`src/rtl/instruction_fetch_stage.sv`:
```
// ---------------------------------------------------------------------------
// instruction_fetch_stage
//
// MIPS instruction fetch stage together with the IF/ID pipeline register.
// Holds the fetch PC, drives the instruction memory address straight from it,
// and latches the fetched word and its PC+4 into IF/ID for decode. Handles
// redirects from taken branches (EX), jumps and JR (ID). It also handles
// hazard stalls and inserts bubbles on redirects and instruction-memory misses.
//
// Ports
//   clk            rising-edge clock
//   reset          asynchronous reset, active-high
//   stall          hazard unit request: hold PC and IF/ID
//   branch_taken   taken branch resolved in EX
//   branch_target  branch destination from EX
//   jump           the instruction in IF/ID is J or JAL
//   jr             the instruction in IF/ID is JR
//   jr_target      rs value for JR
//   imem_addr      instruction memory byte address (equals pc)
//   imem_rdata     instruction word at imem_addr
//   imem_ready     imem_rdata is valid this cycle
//   pc             current fetch PC
//   ifid_instr     instruction handed to decode
//   ifid_pc4       PC+4 of ifid_instr (branch base / JAL link)
//   ifid_valid     ifid_instr is a real instruction (0 = bubble)
// ---------------------------------------------------------------------------
module instruction_fetch_stage #(
  parameter int                    DATA_WIDTH = 32,
  parameter logic [DATA_WIDTH-1:0] RESET_PC   = 32'h0040_0000,
  parameter logic [DATA_WIDTH-1:0] NOP_INSTR  = 32'h0000_0000
) (
  input  logic                  clk,
  input  logic                  reset,
  input  logic                  stall,
  input  logic                  branch_taken,
  input  logic [DATA_WIDTH-1:0] branch_target,
  input  logic                  jump,
  input  logic                  jr,
  input  logic [DATA_WIDTH-1:0] jr_target,
  output logic [DATA_WIDTH-1:0] imem_addr,
  input  logic [DATA_WIDTH-1:0] imem_rdata,
  input  logic                  imem_ready,
  output logic [DATA_WIDTH-1:0] pc,
  output logic [DATA_WIDTH-1:0] ifid_instr,
  output logic [DATA_WIDTH-1:0] ifid_pc4,
  output logic                  ifid_valid
);

  // Clears the two byte-offset bits so every fetch address is word aligned.
  localparam logic [DATA_WIDTH-1:0] ALIGN_MASK = ~DATA_WIDTH'(3);

  logic [DATA_WIDTH-1:0] pc_q, pc_d;
  logic [DATA_WIDTH-1:0] ifid_instr_q, ifid_instr_d;
  logic [DATA_WIDTH-1:0] ifid_pc4_q, ifid_pc4_d;
  logic                  ifid_valid_q, ifid_valid_d;

  logic [DATA_WIDTH-1:0] pc_plus4;
  logic [DATA_WIDTH-1:0] jump_target;

  // Sequential increment wraps naturally at the top of the address space.
  assign pc_plus4 = pc_q + DATA_WIDTH'(4);

  // J/JAL keep the upper nibble of the delay-slot PC and take the 26-bit
  // word index from the instruction itself.
  assign jump_target = {ifid_pc4_q[DATA_WIDTH-1:DATA_WIDTH-4], ifid_instr_q[25:0], 2'b00};

  // Next-state selection. The if/else order is the priority order: a taken
  // branch beats a stall because the instruction causing the stall is on the
  // wrong path anyway. A stall beats jump/jr so the jump is seen again once
  // the stall releases. jump/jr only act when IF/ID holds a real instruction.
  // Every redirect and every miss drops a bubble into IF/ID. ifid_pc4 keeps
  // its last value across bubbles.
  always_comb begin
    pc_d         = pc_q;
    ifid_instr_d = ifid_instr_q;
    ifid_pc4_d   = ifid_pc4_q;
    ifid_valid_d = ifid_valid_q;

    if (branch_taken) begin
      pc_d         = branch_target & ALIGN_MASK;
      ifid_instr_d = NOP_INSTR;
      ifid_valid_d = 1'b0;
    end else if (stall) begin
      pc_d = pc_q;
    end else if (jr && ifid_valid_q) begin
      pc_d         = jr_target & ALIGN_MASK;
      ifid_instr_d = NOP_INSTR;
      ifid_valid_d = 1'b0;
    end else if (jump && ifid_valid_q) begin
      pc_d         = jump_target;
      ifid_instr_d = NOP_INSTR;
      ifid_valid_d = 1'b0;
    end else if (imem_ready) begin
      pc_d         = pc_plus4;
      ifid_instr_d = imem_rdata;
      ifid_pc4_d   = pc_plus4;
      ifid_valid_d = 1'b1;
    end else begin
      ifid_instr_d = NOP_INSTR;
      ifid_valid_d = 1'b0;
    end
  end

  // PC and IF/ID registers. Reset may arrive at any point, including in the
  // middle of a redirect or a stall.
  always_ff @(posedge clk or posedge reset) begin
    if (reset) begin
      pc_q         <= RESET_PC;
      ifid_instr_q <= NOP_INSTR;
      ifid_pc4_q   <= '0;
      ifid_valid_q <= 1'b0;
    end else begin
      pc_q         <= pc_d;
      ifid_instr_q <= ifid_instr_d;
      ifid_pc4_q   <= ifid_pc4_d;
      ifid_valid_q <= ifid_valid_d;
    end
  end

  assign imem_addr  = pc_q;
  assign pc         = pc_q;
  assign ifid_instr = ifid_instr_q;
  assign ifid_pc4   = ifid_pc4_q;
  assign ifid_valid = ifid_valid_q;

endmodule
```
`config.mk`:
```
export PLATFORM = asap7
export DESIGN_NAME = instruction_fetch_stage
export DESIGN_NICKNAME = d
export VERILOG_FILES = /design/src/rtl/instruction_fetch_stage.sv
export SDC_FILE = /design/constraint.sdc
export NUM_CORES = 1
export LEC_CHECK = 0
export BUFFER_PORTS_ARGS = -buffer_cell BUFx2_ASAP7_75t_R
export CAP_MARGIN = 20
export CORE_ASPECT_RATIO = 0.7
export CORE_MARGIN = 1
export CORE_UTILIZATION = 57
export CORNER = TC
export DETAILED_ROUTE_END_ITERATION = 10
export MAX_ROUTING_LAYER = M5
export PLACE_DENSITY = 0.89
export SYNTH_ARGS = -nofsm -noshare
export SYNTH_HDL_FRONTEND = slang
export SYNTH_SLANG_ARGS = --single-unit
```
`constraint.sdc`:
```
# times in ps, capacitances in fF
create_clock -name clk -period 720 [get_ports clk]
set_clock_uncertainty 15 [all_clocks]
set_input_delay 144 -clock clk [delete_from_list [all_inputs] [get_ports clk]]
set_output_delay 144 -clock clk [all_outputs]
set_load 1 [all_outputs]
```
* After elaboration in Yosys (flattened, before gate mapping)
Index checks and enable logic that the tools add are counted.
** Word-level totals
- Flip-flop bits (word level) :: 97
- Input bits :: 103
- Logic and storage cells :: 30
** Operators by class
- Add/subtract/negate cells :: 1
- Equality and inequality tests :: 1
- Muxes and demuxes :: 15
- Bitwise logic cells :: 4
- Reductions and logical operators :: 5
** Operators by type and width (number)
- $mux W32 :: 10
- $add A32 B3 Y32 const B :: 1
- $mux W1 :: 5
- $reduce_and A5 Y1 :: 1
- $not A1 Y1 :: 4
- $reduce_bool A4 Y1 :: 1
- $logic_and A1 B1 Y1 :: 2
- $ne A2 B1 Y1 const B :: 1
- $reduce_and A2 Y1 :: 1

* Longest topological paths before layout
Gate-level depths: netlist (run 1).
- Depth after elaboration :: 6
- Depth in mapped cells :: 9
- Gate-level depth less buffers :: 5

* Least setup slack after synthesis (run 1)
Ideal clock, no wire load.
- Path kind :: input port to flip-flop
- Start :: in jump
- End :: reg pc_q[3] (netlist: imem_addr[3])
- Arrival :: 341.7 ps
- Path slack :: 335.3 ps
- Stages on the path :: 8
- Buffers on the path :: 3
- Cell sequence :: BUFx3 -> NOR2x1 -> OA21x2 -> OAI21x1 -> BUFx2 -> BUFx2 -> OAI21x1 -> OAI22x1
** On the way
- Cells in the longest elaborated chain, start to end :: 5
- Elaborated cells between the ends (all ways) :: 7
** RTL lines
- start, declared :: line 37 : input logic jump,
- $logic_and A1 B1 Y1 * :: line 89 : end else if (jump && ifid_valid_q) begin
- $mux W32 :: line 89
- $mux W32 :: line 85 : end else if (jr && ifid_valid_q) begin
- $mux W32 :: line 83 : end else if (stall) begin
- $mux W32 :: line 79 : if (branch_taken) begin
- end signal, assigned :: line 113 : pc_q <= pc_d;
- end, declared :: line 52 : logic [DATA_WIDTH-1:0] pc_q, pc_d;
Mark *: on every way between the ends. The rest lies on a longest branch, timed or not. The select of a mux whose other input is x is not followed.
A chain may end at the register's enable or synchronous reset.

* Worst setup path after layout (run 1)
- Start :: in branch_taken
- End :: reg ifid_pc4_q[12] (netlist: ifid_pc4[12])
** On the way
- Cells in the longest elaborated chain, start to end :: 2
** RTL lines
- start, declared :: line 35 : input logic branch_taken,
- $not A1 Y1 (no source line)
- $reduce_and A5 Y1 (no source line)
- end signal, assigned :: line 115 : ifid_pc4_q <= ifid_pc4_d;
- end, declared :: line 54 : logic [DATA_WIDTH-1:0] ifid_pc4_q, ifid_pc4_d;
No other way between the ends.

==> results of run 1 <==
## per-stage QoR
step | setup slack (ps) | cells | hold WS (ps) | cell area (um2) | util [%]
2_1_floorplan | 206.1 | 758 | 39.75 | 92.04 | -
3_3_place_gp | 197.1 | 973 | 41.96 | 104.2 | 68.67
3_5_place_dp | 193.9 | 973 | 42.22 | 104.2 | 68.67
4_1_cts | 254.4 | 988 | 40.81 | 106.1 | 69.89
5_1_grt | 232.0 | 988 | 42.01 | 106.1 | 69.89
6_report | 242.0 | 988 | 40.93 | 106.1 | 69.89
## where the power goes
| group | internal (uW) | total [uW] | switching (uW) |
|---|---|---|---|
| registers | 146 | 166 | 19.4 |
| logic | 84.4 | 164 | 79.3 |
| clock network | 32.8 | 89.9 | 57.0 |
| total | 263 | 419 | 156 |
## sequential cells by signal, indices dropped and copies added, names as in the netlist
register / cells
ifid_pc4: 30
ifid_instr: 32
ifid_valid: 1
imem_addr: 30
## final cells by class
cell class	count	area (um2)	area share, %
multi-input cells	376	41.25	38.88
inverters	101	4.476	4.219
tie cells	99	4.330	4.081
well taps	76	2.216	2.089
repair buffers	228	16.72	15.76
flip-flops and latches	93	35.25	33.23
clock buffers	10	1.123	1.058
clock inverters	5	0.7290	0.6871
## worst register-to-register path, stage delays in order, from the launching register on
cell and delay, ps:
DFFASRHQNx1 97, INVx2 57, AND2x2 70, OR5x1 130, OR3x1 76, OAI21x1 10
## worst paths after layout
check | start | end
worst max-delay path | branch_taken | ifid_pc4[12]
worst min-delay path | ifid_pc4[17] | ifid_pc4[17]
worst max register to register | ifid_valid | ifid_pc4[9]
worst min register to register | ifid_pc4[17] | ifid_pc4[17]
max in group asynchronous | reset | imem_addr[30]
min in group asynchronous | reset | ifid_instr[27]
## kinds of logic (layout without fill, tap and decap cells)
kind of cell,Yosys count,count (layout)
flip-flops,93,93
AO/OA/AOI/OAI,226,226
AND/OR/NAND/NOR,139,139
other,2,99
XOR/XNOR,11,11
buffers and inverters,190,344
## synthesized netlist by cell type (all sizes together), types with 4 or more instances
master	number	area (um2)
XNOR2	11	1.793
OR4	17	1.750
OR5	6	0.6998
AO32	36	4.199
AO22	10	1.327
NOR2	10	0.8748
NAND2	15	1.312
OAI21	17	1.983
AND4	7	0.7144
AND3	17	1.487
AO31	9	2.100
INV	101	4.432
AND2	25	2.245
BUF	89	6.780
OR3	24	2.100
AO21	69	6.036
OA211	34	3.966
AO221	9	1.312
OAI22	5	0.7290
OA222	4	0.6998
OR2	11	0.9623
DFFASRHQN	93	35.25
AOI21	4	0.4666
AND5	4	0.6415
OA21	24	2.449
## routing by layer
metal  routed length [um]  GRT usage, %  vias to the layer above  part of all wire [%]
M6                      0             -                        0                     0
M4                    496         6.897                      141                    21
M7                      0             -                        -                     0
M2                    790         34.02                     3987                    33
M1                      -             -                     2702                     -
M5                    136         4.458                        0                   5.6
M3                    985         22.91                      893                    41
==> results.toml, run 1 <==
[die]
dieArea_um2 = 208.5
fp.coreArea_um2 = 151.8
rows = 38
fp.dieH_um = 12.38
die_x_um = 16.83
initial_core_util_pct = 57.84
ios = 232

[clock_network]
clockBufferDepth = 2
hold_buffers = 0
ctsResizeCount = 0
numClockSinks = 93
clkTransAtPathRegs_ps = 29
worstSkewPairLatency_ps = 69
numCtsBuffers = 9
cts_root_buffer = "BUFx4"
tritoncts = "built"
htreeDepth = 3
postCtsSetupBuffers = 0

[logic_synthesis]
synthArstFlopShare_pct = 100.0
synth_comb_area_leader = "compound AO/OA/AOI/OAI gates"
syn_area_um2 = 87.80
synth_seq_cells = 93
synthDistinctLibCells = 42
seq_area_frac_synth_pct = 40.15
synth_xor_area_share_pct = 2.043
synth-simple-area-share_pct = 15.11
syn_inst = 661
synth_compound_area_share_pct = 29.82
synth_warnings = 1
yosys.area_share.adder_pct = 0
yosys_most_used_dff = "DFFASRHQNx1"
synth.avg_cell_area_um2 = 0.1328

[timing]
worst_pin_slew_ps = 235.9
slew_headroom_pct = 26.30
maxSlewViolCount = 0
max_clock_freq_mhz = 2092
period_needed_ps = 478.0
tns_ps = 0
final_hold_viol_count = 0
grt_setup_unrepaired = "false"
setup_violations = 0
min_period_over_period_pct = 66.39

[run_status]
outcome = "finished, final reports clean"

[detailed_routing]
finalWirelength_um = 2408
drt.antenna.violating_nets = 0
drt-initial-drc-count = 275
drc = 0
post_drt_wl_per_cell_um = 2.437
avgViaCountPerCell = 7.817
drt_first_pass_iters = 4
vias = 7723

[worst_hold_path]
holdPathStages = 1
worstHoldPathType = "flop to flop"

[cells_and_area]
final_common_cell = "BUFx2"
area_growth_pct = 20.84
antennaDiodeCount = 0
drive_gt1_share_pct = 40.35
nets = 1011
fillers = 876
final_cell_mix = "221 x BUFx2, 98 x INVx1, 93 x DFFASRHQNx1, 93 x TIEHIx1, 69 x AO21x1"

[critical_path]
critPathLaunchType = "input pin"
worstPathArrival_ps = 512
crit_family = "simple AND/OR/NAND/NOR gates"
crit_type = "input pin to flop"
critPathMaxFanout = 61
reg2reg_depth = 5
path_cells = "BUFx2 > INVx2 > AND5x2 > AND3x1 > AO21x1"
cp.depth = 5
critPathCaptureType = "flop"
critPathSlowestCell = "AND5x2"
worst-path-buf-inv = 2
worstPathRequired_ps = 754
max_stage_delay_ps = 132
rrSetupSlack_ps = 244

[global_route]
grt_pass1_vias = 6829
grt_max_degree = 62
grt.total_usage_pct = 17.85
grt_pass1_wl_um = 3578
gr-total-overflow = 0

[power_and_ir_drop]
fin_total_pwr_uw = 419.3
leakage_uw = 0.07136
ir_drop_mv = 1.591
p_per_area_nw_per_um2 = 3952

[placed_design]
dp_hpwl_um = 1808
gp_congestion = 0.6607
portBuffers = 221

[job]
maxCapViolCount = 0
No activity file was read; power rests on OpenSTA's default activity.
==> inputs of run 2 (changes only) <==
--- a/config.mk
+++ b/config.mk
@@ -5,15 +5,16 @@
 export SDC_FILE = /design/constraint.sdc
 export NUM_CORES = 1
 export LEC_CHECK = 0
+export ABC_AREA = 1
 export BUFFER_PORTS_ARGS = -buffer_cell BUFx2_ASAP7_75t_R
 export CAP_MARGIN = 20
 export CORE_ASPECT_RATIO = 0.7
 export CORE_MARGIN = 1
-export CORE_UTILIZATION = 57
+export CORE_UTILIZATION = 53
 export CORNER = TC
 export DETAILED_ROUTE_END_ITERATION = 10
 export MAX_ROUTING_LAYER = M5
-export PLACE_DENSITY = 0.89
+export PLACE_DENSITY = 0.83
 export SYNTH_ARGS = -nofsm -noshare
 export SYNTH_HDL_FRONTEND = slang
 export SYNTH_SLANG_ARGS = --single-unit
==> constraint.sdc (replaced) <==
# times in ps, capacitances in fF
create_clock -name clk -period 442 [get_ports clk]
set_clock_uncertainty 15 [all_clocks]
set_input_delay 88.4 -clock clk [delete_from_list [all_inputs] [get_ports clk]]
set_output_delay 88.4 -clock clk [all_outputs]
set_load 1 [all_outputs]
==> results.toml, run 2 <==
[logic_synthesis]
synth_area_leaders = "DFFASRHQNx1 39%, OAI21x1 9.9%, NOR2x1 8.3%"
synth.avg_cell_area_um2 = 0.1272
synth_warnings = 1
seq_area_frac_synth_pct = 39.36
synth_seq_cells = 93
synthDistinctLibCells = 31
yosysMostFrequentCell = "INVx1"
yosys_most_used_dff = "DFFASRHQNx1"
synth.largest_area_cell = "DFFASRHQNx1"
syn_inst = 704
synthArstFlopShare_pct = 100.0
syn_area_um2 = 89.58
yosys-top-cells-count = "103 x INVx1, 93 x DFFASRHQNx1, 85 x NOR2x1"
netlist.area_leader.share_pct = 39.36

[critical_path]
critPathMaxFanout = 40
worstPathRequired_ps = 474
worstPathArrival_ps = 412
critPathLaunchType = "flop"
critPathCaptureType = "flop"
crit_start = "ifid_valid"
crit_type = "flop to flop"
r2r-start = "ifid_valid"

[global_route]
grt.busiest_layer = "M2"
use_m3_pct = 20.76
grt_util_m4_pct = 6.493
grt.total_usage_pct = 16.01
gr-total-overflow = 0
grt_pass1_vias = 6786
grt_max_degree = 68
use_m2_pct = 30.00
grt_pass1_wl_um = 3480

[power_and_ir_drop]
leakage_uw = 0.07343
seq_power_share_pct = 38.8
p_int_uw = 435.4
sw_frac_of_total_pct = 39.31
power.clock.fraction_pct = 20.6
power_switching_uw = 282.0
ir_drop_mv = 2.886
p_per_area_nw_per_um2 = 6572
combPwrFrac_pct = 40.6

[timing]
final_hold_viol_count = 0
hold_slack_ps = 20.33
maxSlewViolCount = 0
fin_ws_ps = 61.79
max_clock_freq_mhz = 2630
setup_violations = 0
slew_headroom_pct = 35.01
tns_ps = 0
min_period_over_period_pct = 86.02
worst_pin_slew_ps = 208.0
grt_setup_unrepaired = "false"
period_needed_ps = 380.2

[clock_network]
ctsResizeCount = 0
clkTransAtPathRegs_ps = 30
worstSkewPairLatency_ps = 67
hold_buffers = 0
postCtsSetupBuffers = 0
clockBufferDepth = 2
tritoncts = "built"
htreeDepth = 3
cts_root_buffer = "BUFx4"
numCtsBuffers = 9
numClockSinks = 93

[cells_and_area]
nets = 1072
drive_gt1_share_pct = 31.76
largest_reg_flops = 32
antennaDiodeCount = 0
final_cell_mix = "221 x BUFx2, 101 x INVx1, 93 x DFFASRHQNx1, 93 x TIEHIx1, 85 x NOR2x1"
area_growth_pct = 21.87
final_common_cell = "BUFx2"
fillers = 925

[die]
initial_core_util_pct = 54.89
rows = 39
die_x_um = 17.54
fp.dieH_um = 12.88
fp.coreArea_um2 = 163.2
dieArea_um2 = 225.8
ios = 232

[detailed_routing]
drc = 0
drt.antenna.violating_nets = 0
drt-initial-drc-count = 138
finalWirelength_um = 2271
drt_first_pass_iters = 4
post_drt_wl_per_cell_um = 2.161
vias = 7337
avgViaCountPerCell = 6.981

[worst_hold_path]
worstHoldPathType = "input pin to flop"
holdCritStartpoint = "imem_rdata[19]"

[placed_design]
place_ws_ps = 37.25
dp_hpwl_um = 1753
gp_congestion = 0.6199
portBuffers = 221

[run_status]
outcome = "finished, final reports clean"

[job]
maxCapViolCount = 0
[run 2: cell types whose count changed after synthesis, sizes merged, moves of 11 or more]
| cell | before | now |
|---|---|---|
| OA211 | 34 | 0 |
| OAI21 | 17 | 76 |
| OA21 | 24 | 36 |
| NAND2 | 15 | 69 |
| OR2 | 11 | 0 |
| AO21 | 69 | 55 |
| OR4 | 17 | 0 |
| OR3 | 24 | 13 |
| XOR2 | 0 | 14 |
| XNOR2 | 11 | 0 |
| AOI21 | 4 | 19 |
| NOR2 | 10 | 86 |
| BUF | 89 | 74 |
| AND2 | 25 | 3 |
[run 2: cells by family after synthesis]
| kind of cell | share of synthesized area [%] |
|---|---|
| other | 0.09766 |
| buffers and inverters | 11.87 |
| AOI/OAI and AO/OA | 27.26 |
| DFF | 39.36 |
| xor gates and xnor gates | 2.507 |
| and+or+nand+nor | 18.91 |
[run 2: cell type report]
type                            count  area [um2]  area share [%]
Timing Repair Buffer              231       17.16           15.72
Multi-Input combinational cell    428       43.61           39.94
Tie cell                           99       4.330           3.966
Sequential cell                    93       35.25           32.29
Clock buffer                       11       1.298           1.189
Tap cell                           78       2.274           2.083
Inverter                          107       4.870           4.460
Clock inverter                      4      0.3791          0.3472
[run 2: worst paths after layout]
kind	end	slack [ps]	cells past startpoint
min	ifid_instr[19]	20	2
max in group asynchronous	imem_addr[29]	269	3
max	ifid_pc4[26]	62	8
min reg2reg	ifid_pc4[28]	40	1
min in group asynchronous	ifid_instr[12]	32	2
max reg2reg	ifid_pc4[26]	62	8
[run 2: per-stage QoR]
stage	power (uW)	cells	instance area (um2)	util, %
after detailed placement	575.7	1036	107.5	65.87
final	717.5	1051	109.2	66.90
after global routing	745.0	1051	109.2	66.90
after global placement	572.9	1036	107.5	65.87
after floorplan	491.5	801	93.84	-
after CTS	719.2	1051	109.2	66.90
[run 2: layer usage]
metal  vias up  routed length [um]
M7           -                   0
M1        2693                   -
M4         143                 398
M3         681                 931
M5           0                 117
M6           0                   0
M2        3820                 823
[run 2: power groups by stage]
stage | registers (uW) | logic, uW | clock network [uW]
after floorplan | 279 | 212 | 0
after global placement | 284 | 289 | 0
after detailed placement | 284 | 292 | 0
after CTS | 278 | 292 | 148
after global routing | 281 | 308 | 156
final | 279 | 291 | 148
[run 2: critical path, cell delays in order (launching register included)]
cell and delay [ps]:
DFFASRHQNx1 68, INVx3 14, AND2x4 23, INVx4 25
AND4x2 52, AND2x4 53, INVx5 44, OR3x1 43
OAI21x1 9
==> inputs of run 3 (changes only) <==
--- a/config.mk
+++ b/config.mk
@@ -8,13 +8,17 @@
 export ABC_AREA = 1
 export BUFFER_PORTS_ARGS = -buffer_cell BUFx2_ASAP7_75t_R
 export CAP_MARGIN = 20
+export CELL_PAD_IN_SITES_DETAIL_PLACEMENT = 0
+export CELL_PAD_IN_SITES_GLOBAL_PLACEMENT = 1
 export CORE_ASPECT_RATIO = 0.7
 export CORE_MARGIN = 1
-export CORE_UTILIZATION = 53
+export CORE_UTILIZATION = 40
 export CORNER = TC
 export DETAILED_ROUTE_END_ITERATION = 10
 export MAX_ROUTING_LAYER = M5
-export PLACE_DENSITY = 0.83
+export PLACE_DENSITY_LB_ADDON = 0.1
+export SETUP_SLACK_MARGIN = 50.0
+export SLEW_MARGIN = 10
 export SYNTH_ARGS = -nofsm -noshare
 export SYNTH_HDL_FRONTEND = slang
 export SYNTH_SLANG_ARGS = --single-unit
==> results.toml, run 3 (synthesized netlist as in run 2, its figures left out) <==
[run_status]
outcome = "finished, final reports clean"

[global_route]
gr-total-overflow = 0
grt_pass1_vias = 6602
grt.total_usage_pct = 13.51
grt_max_degree = 63
grt_pass1_wl_um = 3698

[die]
rows = 46
die_x_um = 19.89
dieArea_um2 = 288.7
fp.coreArea_um2 = 221.3
ios = 232
initial_core_util_pct = 40.47
fp.dieH_um = 14.52

[power_and_ir_drop]
ir_drop_mv = 2.103
power.clock.fraction_pct = 20.7
sw_frac_of_total_pct = 40.86
p_int_uw = 425.5
leakage_uw = 0.07368
combPwrFrac_pct = 40.6
power_switching_uw = 294.0
p_per_area_nw_per_um2 = 6513
seq_power_share_pct = 38.8

[timing]
setup_violations = 0
hold_slack_ps = 15.71
final_hold_viol_count = 0
slew_headroom_pct = 33.47
tns_ps = 0
worst_pin_slew_ps = 212.9
min_period_over_period_pct = 81.95
grt_setup_unrepaired = "false"
max_clock_freq_mhz = 2761
period_needed_ps = 362.2
maxSlewViolCount = 0

[cells_and_area]
largest_reg_flops = 32
final_area_um2 = 110.5
antennaDiodeCount = 0
final_cell_mix = "222 x BUFx2, 101 x INVx1, 93 x DFFASRHQNx1, 93 x TIEHIx1, 85 x NOR2x1"
final_common_cell = "BUFx2"
area_growth_pct = 23.32
drive_gt1_share_pct = 32.11
nets = 1076

[clock_network]
hold_buffers = 0
numCtsBuffers = 9
ctsResizeCount = 0
tritoncts = "built"
postCtsSetupBuffers = 0
clkTransAtPathRegs_ps = 34
clockBufferDepth = 2
numClockSinks = 93
htreeDepth = 3
cts_root_buffer = "BUFx4"
worstSkewPairLatency_ps = 69

[critical_path]
worstPathRequired_ps = 488
critPathLaunchType = "flop"
r2r-end = "ifid_pc4[31]"
r2r-start = "ifid_valid"
critPathMaxFanout = 62
reg2reg_depth = 8
rrSetupSlack_ps = 80
worstPathArrival_ps = 408
crit_type = "flop to flop"
critPathCaptureType = "flop"

[worst_hold_path]
worstHoldPathType = "input pin to flop"
min_to = "ifid_instr[19]"
holdCritStartpoint = "imem_rdata[19]"
holdPathStages = 2

[detailed_routing]
finalWirelength_um = 2466
drc = 0
drt-initial-drc-count = 179
drt.antenna.violating_nets = 0
drt_first_pass_iters = 4
avgViaCountPerCell = 6.835
post_drt_wl_per_cell_um = 2.305
vias = 7313

[placed_design]
gp_congestion = 0.6421
placed_area_um2 = 108.2
portBuffers = 221
dp_hpwl_um = 1919

[job]
maxCapViolCount = 0
run 3: cell count changes in the layout (fill, tap and decap cells not counted), sizes merged:
cell / previous run / this run
BUF: 242 / 245
CKINVDC: 0 / 3
INV: 111 / 110
run 3: metrics by stage:
stage	total power (uW)	setup slack [ps]	utilization, %	instances
3_3_place_gp	578.2	77.63	48.89	1054
2_1_floorplan	491.5	117.0	-	801
6_report	719.6	79.78	49.91	1070
5_1_grt	748.7	74.33	49.91	1070
4_1_cts	724.1	106.7	49.91	1070
3_5_place_dp	578.4	74.65	48.89	1054
run 3: how the worst max path moves through the flow:
stage | startpoint | to | slack [ps] | cells after the start
after floorplan | branch_taken | ifid_pc4[29] | 117 | 8
after global placement | jr | ifid_instr[20] | 78 | 7
after detailed placement | jr | ifid_instr[20] | 75 | 7
after CTS | ifid_valid | ifid_instr[20] | 107 | 7
after global routing | ifid_valid | ifid_pc4[31] | 74 | 8
final | ifid_valid | ifid_pc4[31] | 80 | 8
run 3: per-layer routing:
metal | wire, um | share of wire [%] | GRT usage (%) | vias up
M7 | 0 | 0 | - | -
M6 | 0 | 0 | - | 0
M5 | 132 | 5.4 | 3.589 | 0
M4 | 258 | 10 | 4.295 | 145
M3 | 980 | 40 | 16.78 | 519
M2 | 1094 | 44 | 26.98 | 3947
M1 | - | - | - | 2702
run 3: layout make-up:
type / count / area (um2)
fillers: 1316 / 110.9
inverters: 107 / 4.870
multi-input cells: 428 / 43.61
tie cells: 99 / 4.330
clock inverters: 6 / 1.283
flip-flops and latches: 93 / 35.25
repair buffers: 235 / 17.45
clock buffers: 10 / 0.9914
well taps: 92 / 2.683
run 3: power by group through the flow:
stage	logic [uW]	clock network, uW	registers (uW)
3_5_place_dp	294	0	285
6_report	292	149	279
5_1_grt	309	158	282
2_1_floorplan	212	0	279
3_3_place_gp	293	0	285
4_1_cts	294	151	279
run 3: worst max-delay path, cell delays in order, from the launching register on:
cell and delay, ps:
DFFASRHQNx1 66, INVx3 14, AND2x4 22, INVx4 22, AND4x2 52, AND2x4 26
BUFx6f 28, AND3x1 50, AOI21x1 11
